[src/rtl/div_seq_ctrl.sv]
// div_seq_ctrl: sequential restoring divider controller for the CPU DIV operation.
// Latches a dividend/divisor pair on start, runs one restoring step per clock for
// WIDTH cycles, then applies signs and pulses done with quotient (LO) and
// remainder (HI). A zero divisor short-circuits straight to DONE.
module div_seq_ctrl #(
    parameter int WIDTH = 32,
    parameter int CNT_W = 6
) (
    input  logic             clk,
    input  logic             clr_n,
    input  logic             start,
    input  logic             sign_op,
    input  logic [WIDTH-1:0] dividend,
    input  logic [WIDTH-1:0] divisor,
    output logic             busy,
    output logic             done,
    output logic             div_zero,
    output logic [WIDTH-1:0] quotient,
    output logic [WIDTH-1:0] remainder
);

    typedef enum logic [2:0] {
        S_IDLE  = 3'd0,
        S_SETUP = 3'd1,
        S_ITER  = 3'd2,
        S_FIX   = 3'd3,
        S_DONE  = 3'd4
    } state_t;

    state_t             r_state;
    state_t             w_next;

    logic               r_sign;     // sign_op captured at start
    logic [WIDTH-1:0]   r_dvd;      // raw dividend captured at start
    logic [WIDTH-1:0]   r_dvs;      // raw divisor captured at start
    logic [WIDTH-1:0]   r_d;        // dividend magnitude, shifts out MSB-first, collects quotient bits
    logic [WIDTH-1:0]   r_m;        // divisor magnitude
    logic [WIDTH-1:0]   r_p;        // partial remainder; always < r_m so WIDTH bits suffice between steps
    logic [CNT_W-1:0]   r_cnt;
    logic               r_q_neg;
    logic               r_r_neg;

    logic [WIDTH-1:0]   w_dvd_abs;
    logic [WIDTH-1:0]   w_dvs_abs;
    logic [WIDTH:0]     w_p_sh;     // (WIDTH+1)-bit shifted partial remainder
    logic [WIDTH:0]     w_t;        // trial subtraction; MSB set means borrow
    logic               w_last;

    // Magnitudes for the signed path; unsigned ops pass raw values through.
    // -0x8000... wraps to itself, which is the correct unsigned magnitude.
    assign w_dvd_abs = (r_sign && r_dvd[WIDTH-1]) ? -r_dvd : r_dvd;
    assign w_dvs_abs = (r_sign && r_dvs[WIDTH-1]) ? -r_dvs : r_dvs;

    // One restoring step: shift in the next dividend bit, trial-subtract the divisor.
    assign w_p_sh = {r_p, r_d[WIDTH-1]};
    assign w_t    = w_p_sh - {1'b0, r_m};
    assign w_last = (r_cnt == CNT_W'(WIDTH - 1));

    // State register.
    // NOTE: sequential state uses non-blocking (<=) so every register samples pre-edge values.
    always_ff @(posedge clk or negedge clr_n) begin
        if (!clr_n) r_state <= S_IDLE;
        else        r_state <= w_next;
    end

    // Next-state and status outputs.
    // NOTE: defaults come first so no path leaves an output unassigned (no latch inferred).
    always_comb begin
        w_next = r_state;
        busy   = 1'b0;
        done   = 1'b0;
        case (r_state)
            S_IDLE:  if (start) w_next = S_SETUP;
            S_SETUP: begin
                busy   = 1'b1;
                w_next = (r_dvs == '0) ? S_DONE : S_ITER;
            end
            S_ITER: begin
                busy = 1'b1;
                if (w_last) w_next = S_FIX;
            end
            S_FIX: begin
                busy   = 1'b1;
                w_next = S_DONE;
            end
            S_DONE: begin
                done   = 1'b1;
                w_next = S_IDLE;
            end
            default: w_next = S_IDLE;
        endcase
    end

    // Datapath: operand capture, magnitude setup, iteration and result write-back.
    // NOTE: every datapath and result register is reset so an aborted operation leaves no stale state.
    always_ff @(posedge clk or negedge clr_n) begin
        if (!clr_n) begin
            r_sign    <= 1'b0;
            r_dvd     <= '0;
            r_dvs     <= '0;
            r_d       <= '0;
            r_m       <= '0;
            r_p       <= '0;
            r_cnt     <= '0;
            r_q_neg   <= 1'b0;
            r_r_neg   <= 1'b0;
            div_zero  <= 1'b0;
            quotient  <= '0;
            remainder <= '0;
        end else begin
            case (r_state)
                S_IDLE: begin
                    if (start) begin
                        r_sign   <= sign_op;
                        r_dvd    <= dividend;
                        r_dvs    <= divisor;
                        div_zero <= 1'b0;
                    end
                end
                S_SETUP: begin
                    if (r_dvs == '0) begin
                        div_zero  <= 1'b1;
                        quotient  <= '1;
                        remainder <= r_dvd;
                    end else begin
                        r_d     <= w_dvd_abs;
                        r_m     <= w_dvs_abs;
                        r_q_neg <= r_sign & (r_dvd[WIDTH-1] ^ r_dvs[WIDTH-1]);
                        r_r_neg <= r_sign & r_dvd[WIDTH-1];
                        r_p     <= '0;
                        r_cnt   <= '0;
                    end
                end
                S_ITER: begin
                    if (w_t[WIDTH]) begin
                        r_p <= w_p_sh[WIDTH-1:0];
                        r_d <= {r_d[WIDTH-2:0], 1'b0};
                    end else begin
                        r_p <= w_t[WIDTH-1:0];
                        r_d <= {r_d[WIDTH-2:0], 1'b1};
                    end
                    r_cnt <= r_cnt + 1'b1;
                end
                S_FIX: begin
                    quotient  <= r_q_neg ? -r_d : r_d;
                    remainder <= r_r_neg ? -r_p : r_p;
                end
                default: ;
            endcase
        end
    end

endmodule

[config.mk]
export PLATFORM = asap7
export DESIGN_NAME = div_seq_ctrl
export DESIGN_NICKNAME = d
export VERILOG_FILES = /design/src/rtl/div_seq_ctrl.sv
export SDC_FILE = /design/constraint.sdc
export NUM_CORES = 1
export LEC_CHECK = 0
export BUFFER_PORTS_ARGS = -buffer_cell BUFx2_ASAP7_75t_R
export CORE_MARGIN = 0.75
export CORE_UTILIZATION = 66
export CORNER = BC
export CTS_CLUSTER_SIZE = 28
export DETAILED_ROUTE_END_ITERATION = 8
export PLACE_DENSITY = 0.88
export SLEW_MARGIN = 20
export SYNTH_ARGS = -nofsm -noshare
export SYNTH_HDL_FRONTEND = slang
export SYNTH_SLANG_ARGS = --single-unit
[constraint.sdc]
# times in ps, capacitances in fF
create_clock -name clk -period 730 [get_ports clk]
set_clock_uncertainty 10 [all_clocks]
set_input_delay 36.5 -clock clk [delete_from_list [all_inputs] [get_ports clk]]
set_output_delay 36.5 -clock clk [all_outputs]
set_load 2 [all_outputs]
### Word level (Yosys, flattened, before mapping)

Cells that the tools add are included.

| word-level totals | value |
|---|---|
| output and inout port bits | 67 |
| input bits | 68 |
| register bits | 237 |
| word-level logic and storage cells | 71 |

| operators by class | value |
|---|---|
| bitwise operators | 4 |
| equality and inequality tests | 9 |
| reduce and logical (&&, ||, !) cells | 14 |
| multiplexer cells | 25 |
| add/subtract/negate cells | 6 |

Operators with widths:

| operator | count |
|---|---|
| $mux 32 | 9 |
| $pmux 32 s2 | 4 |
| $neg 32->32 | 4 |
| $sub 33x32->33 | 1 |
| $logic_not 32->1 | 1 |
| $pmux 3 s4 | 1 |
| $pmux 6 s2 | 1 |
| $reduce_and 2->1 | 5 |
| $mux 3 | 3 |
| $ne 2x2->1 const B | 4 |
| $add 6x1->6 const B | 1 |
| $eq 3x2->1 const B | 2 |
| $eq 6x5->1 const B | 1 |
| $mux 6 | 1 |
| $reduce_bool 2->1 | 3 |
| $mux 1 | 5 |
| $eq 3x1->1 const B | 1 |
| $eq 3x3->1 const B | 1 |
| $logic_not 3->1 | 1 |
| $reduce_and 3->1 | 1 |
| $reduce_or 3->1 | 1 |
| $and 1x1->1 | 2 |
| $logic_and 1x1->1 | 2 |
| $pmux 1 s2 | 1 |
| other kinds (2) | 2 |

### Longest topological paths before layout

| logic depth | value |
|---|---|
| depth after elaboration | 4 |
| mapped depth | 15 |

### Least setup slack after synthesis

OpenSTA, ideal clock, no wires.

| timing path | value |
|---|---|
| path type | reg2reg |
| start point | register r_p[0] |
| end point | register r_p[3] |
| cell stages (with the launch flop) | 15 |
| setup time | 14.8 ps |
| path buffers | 2 |
| period minus slack after synthesis | 384.9 ps |
| arrival | 360.1 ps |
| path slack | 345.1 ps |
| cells stage by stage | DFFASRHQNx1 INVx1 FAx1 INVx1 MAJx2 AO221x1 OA211x2 OA21x2 OR3x1 AO221x1 XNOR2x2 BUFx2 BUFx2 OA21x2 AO21x1 |

| on the way | value |
|---|---|
| longest elaborated chain between the ends | 3 |

RTL lines:

| item | RTL line | RTL |
|---|---|---|
| start, declared | 38 | `logic [WIDTH-1:0] r_p;` |
| start signal, assigned | 136 | `r_p <= w_p_sh[WIDTH-1:0];` |
| start signal, assigned | 139 | `r_p <= w_t[WIDTH-1:0];` |
| $sub 33x32->33 | 56 | `assign w_t = w_p_sh - {1'b0, r_m};` |
| $mux 32 | 135 | `if (w_t[WIDTH]) begin` |
| $pmux 32 s2 | 111 | `case (r_state)` |

Every way passes these cells.
A chain may end at the register's enable or synchronous reset.

### Worst setup path after layout

| timing path | value |
|---|---|
| start point | register r_dvs[0] |
| end point | register remainder[10] |

| on the way | value |
|---|---|
| longest elaborated chain between the ends | 3 |

RTL lines:

| item | RTL line | RTL |
|---|---|---|
| start, declared | 35 | `logic [WIDTH-1:0] r_dvs;` |
| start signal, assigned | 116 | `r_dvs <= divisor;` |
| $logic_not 32->1 | 121 | `if (r_dvs == '0) begin` |
| $ne 2x2->1 (no source line) | -- |  |
| $reduce_and 2->1 (no source line) | -- |  |
| end signal, assigned | 124 | `remainder <= r_dvd;` |
| end signal, assigned | 146 | `remainder <= r_r_neg ? -r_p : r_p;` |
| end, declared | 19 | `output logic [WIDTH-1:0] remainder` |

Every way passes these cells.

==> flow_metrics.tcl <==
set metrics [dict create \
    status "completed" \
    cts_max_level 1 \
    p_total_mw 4.08 \
    timing.max_cap.violations 0 \
    ys_types 36 \
    ioPinCount 135 \
    io_buffers 134 \
    gp_congestion 0.595 \
    min_to "div_zero" \
    grt_pass1_vias 16500 \
    wl_per_cell_um 2.30 \
    leakage_nw 148 \
    fin_crit_sh_pct 78.5 \
    layout.cells.non_filler 2354 \
    ys.flop_type "DFFASRHQNx1" \
    power_density_mw_per_mm2 15000 \
    syn-instance-count 1623 \
    finalMaxSlewViolations 0 \
    ir_drop_uv 5200 \
    numCtsBuffers 28 \
    core_sq_um 340 \
    clk_pin_slew_ps 13 \
    cts_buffer_depth 3 \
    fin_tns_setup_ps 0 \
    rows 68 \
    slew_headroom_pct 24.3 \
    syn_area_per_cell_sq_um 0.140 \
    layout_common_cells "406 x BUFx2, 255 x AO21x1, 237 x DFFASRHQNx1, 237 x TIEHIx1, 146 x INVx1" \
    grt_max_degree 116 \
    hold_class "primary input to flip-flop" \
    crit_path_end_kind "flip-flop" \
    ant_nets 0 \
    viasPerCell 7.72 \
    synthArstFlopShare_pct 100 \
    cpMostUsedCell "AND4x1" \
    initial_core_util_pct 67.0 \
    holdWs_ps 5.31 \
    cp_slowest_cell "INVx2" \
    yosys_warnings 1 \
    cts_setup_buffers 0 \
    setup_viol 0 \
    start_kind "flip-flop" \
    crit_arrival_ps 630 \
    critPathKind "flip-flop to flip-flop" \
    crit_chain "AND4x1, AND3x4, AND5x2, AND4x1, AND4x1, AND3x1, NOR2x1, AND3x2, OR3x1, BUFx3, INVx2, OA211x2, AOI21x1" \
    tightest_slew_ps 242 \
    totalWireLength_um 5420 \
    cts_sinks 237 \
    r2r-end "remainder[10]" \
    layout_commonest_cell "BUFx2" \
    layout-drive-gt1-share_pct 40.0 \
    synth-seq-cells 237 \
    regToRegStartpoint "r_dvs[0]" \
    hold_depth 5 \
    place_ws_ps 182 \
    diodes 0 \
    dpl.cell_count 2038 \
    fmax_mhz 1750 \
    final_hold_viol_count 0 \
    critPathMaxFanout 59 \
    cts_tree "built" \
    syn_area_sq_um 228 \
    dp_hpwl_um 3370 \
    drc 0 \
    die_x_um 20.1 \
    fp.dieH_um 20.1 \
    syn_to_final_growth_pct 19.7 \
    grt_pass1_wl_um 8460 \
    dr.pass1.iters 4 \
    fin_crit_ps 573 \
    max_stage_delay_ps 91 \
    r2r_slack_ps 157 \
    hold_start "start" \
    drt_iter0_drc 621 \
    grt_use_total_pct 15.9 \
    finalNetCount 2270 \
    overflow 0 \
    die-area_sq_um 403 \
    rsz0062_at_grt "no" \
    ys_seq_area_share_pct 39.4 \
    clkLatencyLatePin_ps 77 \
    r2r_cells 13 \
    clock-root-buffer "BUFx4" \
    crit_buf_inv 2 \
    crit_family "simple AND/OR/NAND/NOR gates" \
    dr_total_vias 18200 \
    worstPathRequired_ps 787 \
    worst_slack_ps 157 \
]
-- cell usage after synthesis, types with 26 or more instances --
| library cell | n | share of area [%] |
|---|---|---|
| AO21x1 | 255 | 9.8 |
| AND3x1 | 80 | 3.1 |
| DFFASRHQNx1 | 237 | 39 |
| XOR2x2 | 53 | 3.7 |
| NAND2x1 | 55 | 2.1 |
| INVx1 | 146 | 2.8 |
| BUFx2 | 89 | 2.8 |
| NOR2x1 | 116 | 4.5 |
| AND2x2 | 91 | 3.5 |
| OA21x2 | 43 | 1.9 |
| AOI21x1 | 27 | 1.4 |
| OA211x2 | 45 | 2.3 |
| OR3x1 | 28 | 1.1 |
| OAI21x1 | 26 | 1.3 |
| AO32x1 | 29 | 1.5 |
| XNOR2x2 | 114 | 8.0 |
| MAJx2 | 28 | 1.6 |
-- through the flow --
step | util (%) | area [sq um]
finish | 80.2 | 273
global route | 80.2 | 273
CTS | 80.1 | 272
detailed placement | 72.1 | 245
global placement | 72.1 | 245
floorplan | - | 238
-- power by group --
part / total, mW / internal [mW] / leakage [nW] / switching, mW
Sequential: 1.15 / 0.811 / 27.3 / 0.335
Clock: 0.449 / 0.269 / 6.71 / 0.179
Combinational: 2.48 / 1.36 / 114 / 1.12
Total: 4.08 / 2.44 / 148 / 1.64
-- what timing repair did --
action | 4_1_cts | 5_1_grt
resized for setup | 0 | 0
hold buffers | 266 | 2
endpoints found under the hold margin | 150 | 21
-- state kept, by name, indices dropped and copies added, names as in the netlist --
name	cells
div_zero	1
quotient	32
r_cnt	6
r_d	32
r_dvd	32
r_dvs	32
r_m	32
r_p	32
r_q_neg	1
r_r_neg	1
r_sign	1
r_state	3
remainder	32
-- per-layer routing --
metal,track usage (%),routed length (um)
M7,0,0
M6,0,0
M5,2.64,132
M4,2.24,759
M3,35.8,2900
M2,36.2,1630
-- worst reg2reg max path: cells and delay by family (launching register included) --
family / cells / stage delay (ps)
AND/OR/NAND/NOR: 9 / 282
buffers and inverters: 2 / 146
AO/OA/AOI/OAI: 2 / 65
flip-flops: 1 / 61
-- cell families after synthesis --
kind of cell             share of synthesized area (%)
AO/OA/AOI/OAI                                     23.2
AND/OR/NAND/NOR                                   17.7
buffers and inverters                             6.21
flip-flops                                        39.4
XOR/XNOR                                          11.8
adder cells (fa/ha/maj)                           1.70
other                                           0.0192
-- worst max path at each step --
stage / slack (ps) / depth (start not counted) / start / to
6_report: 157 / 13 / r_dvs[0] / remainder[10]
5_1_grt: 155 / 13 / r_dvs[0] / remainder[24]
4_1_cts: 177 / 13 / r_dvs[0] / remainder[0]
3_5_place_dp: 182 / 13 / r_dvs[0] / remainder[0]
3_3_place_gp: 191 / 13 / r_dvs[0] / remainder[0]
2_1_floorplan: 345 / 14 / r_p[0] / r_p[3]
-- layout make-up --
cell class	instances	area [sq um]
clock inverter	2	0.146
sequential	237	89.8
timing repair buffer	412	30.5
fill	1442	67.4
inverter	147	6.44
clock buffer	45	7.58
tie	237	10.4
multi-input combinational	1138	124
tap	136	3.97
Note: power is estimated with default switching activity, not from simulation.
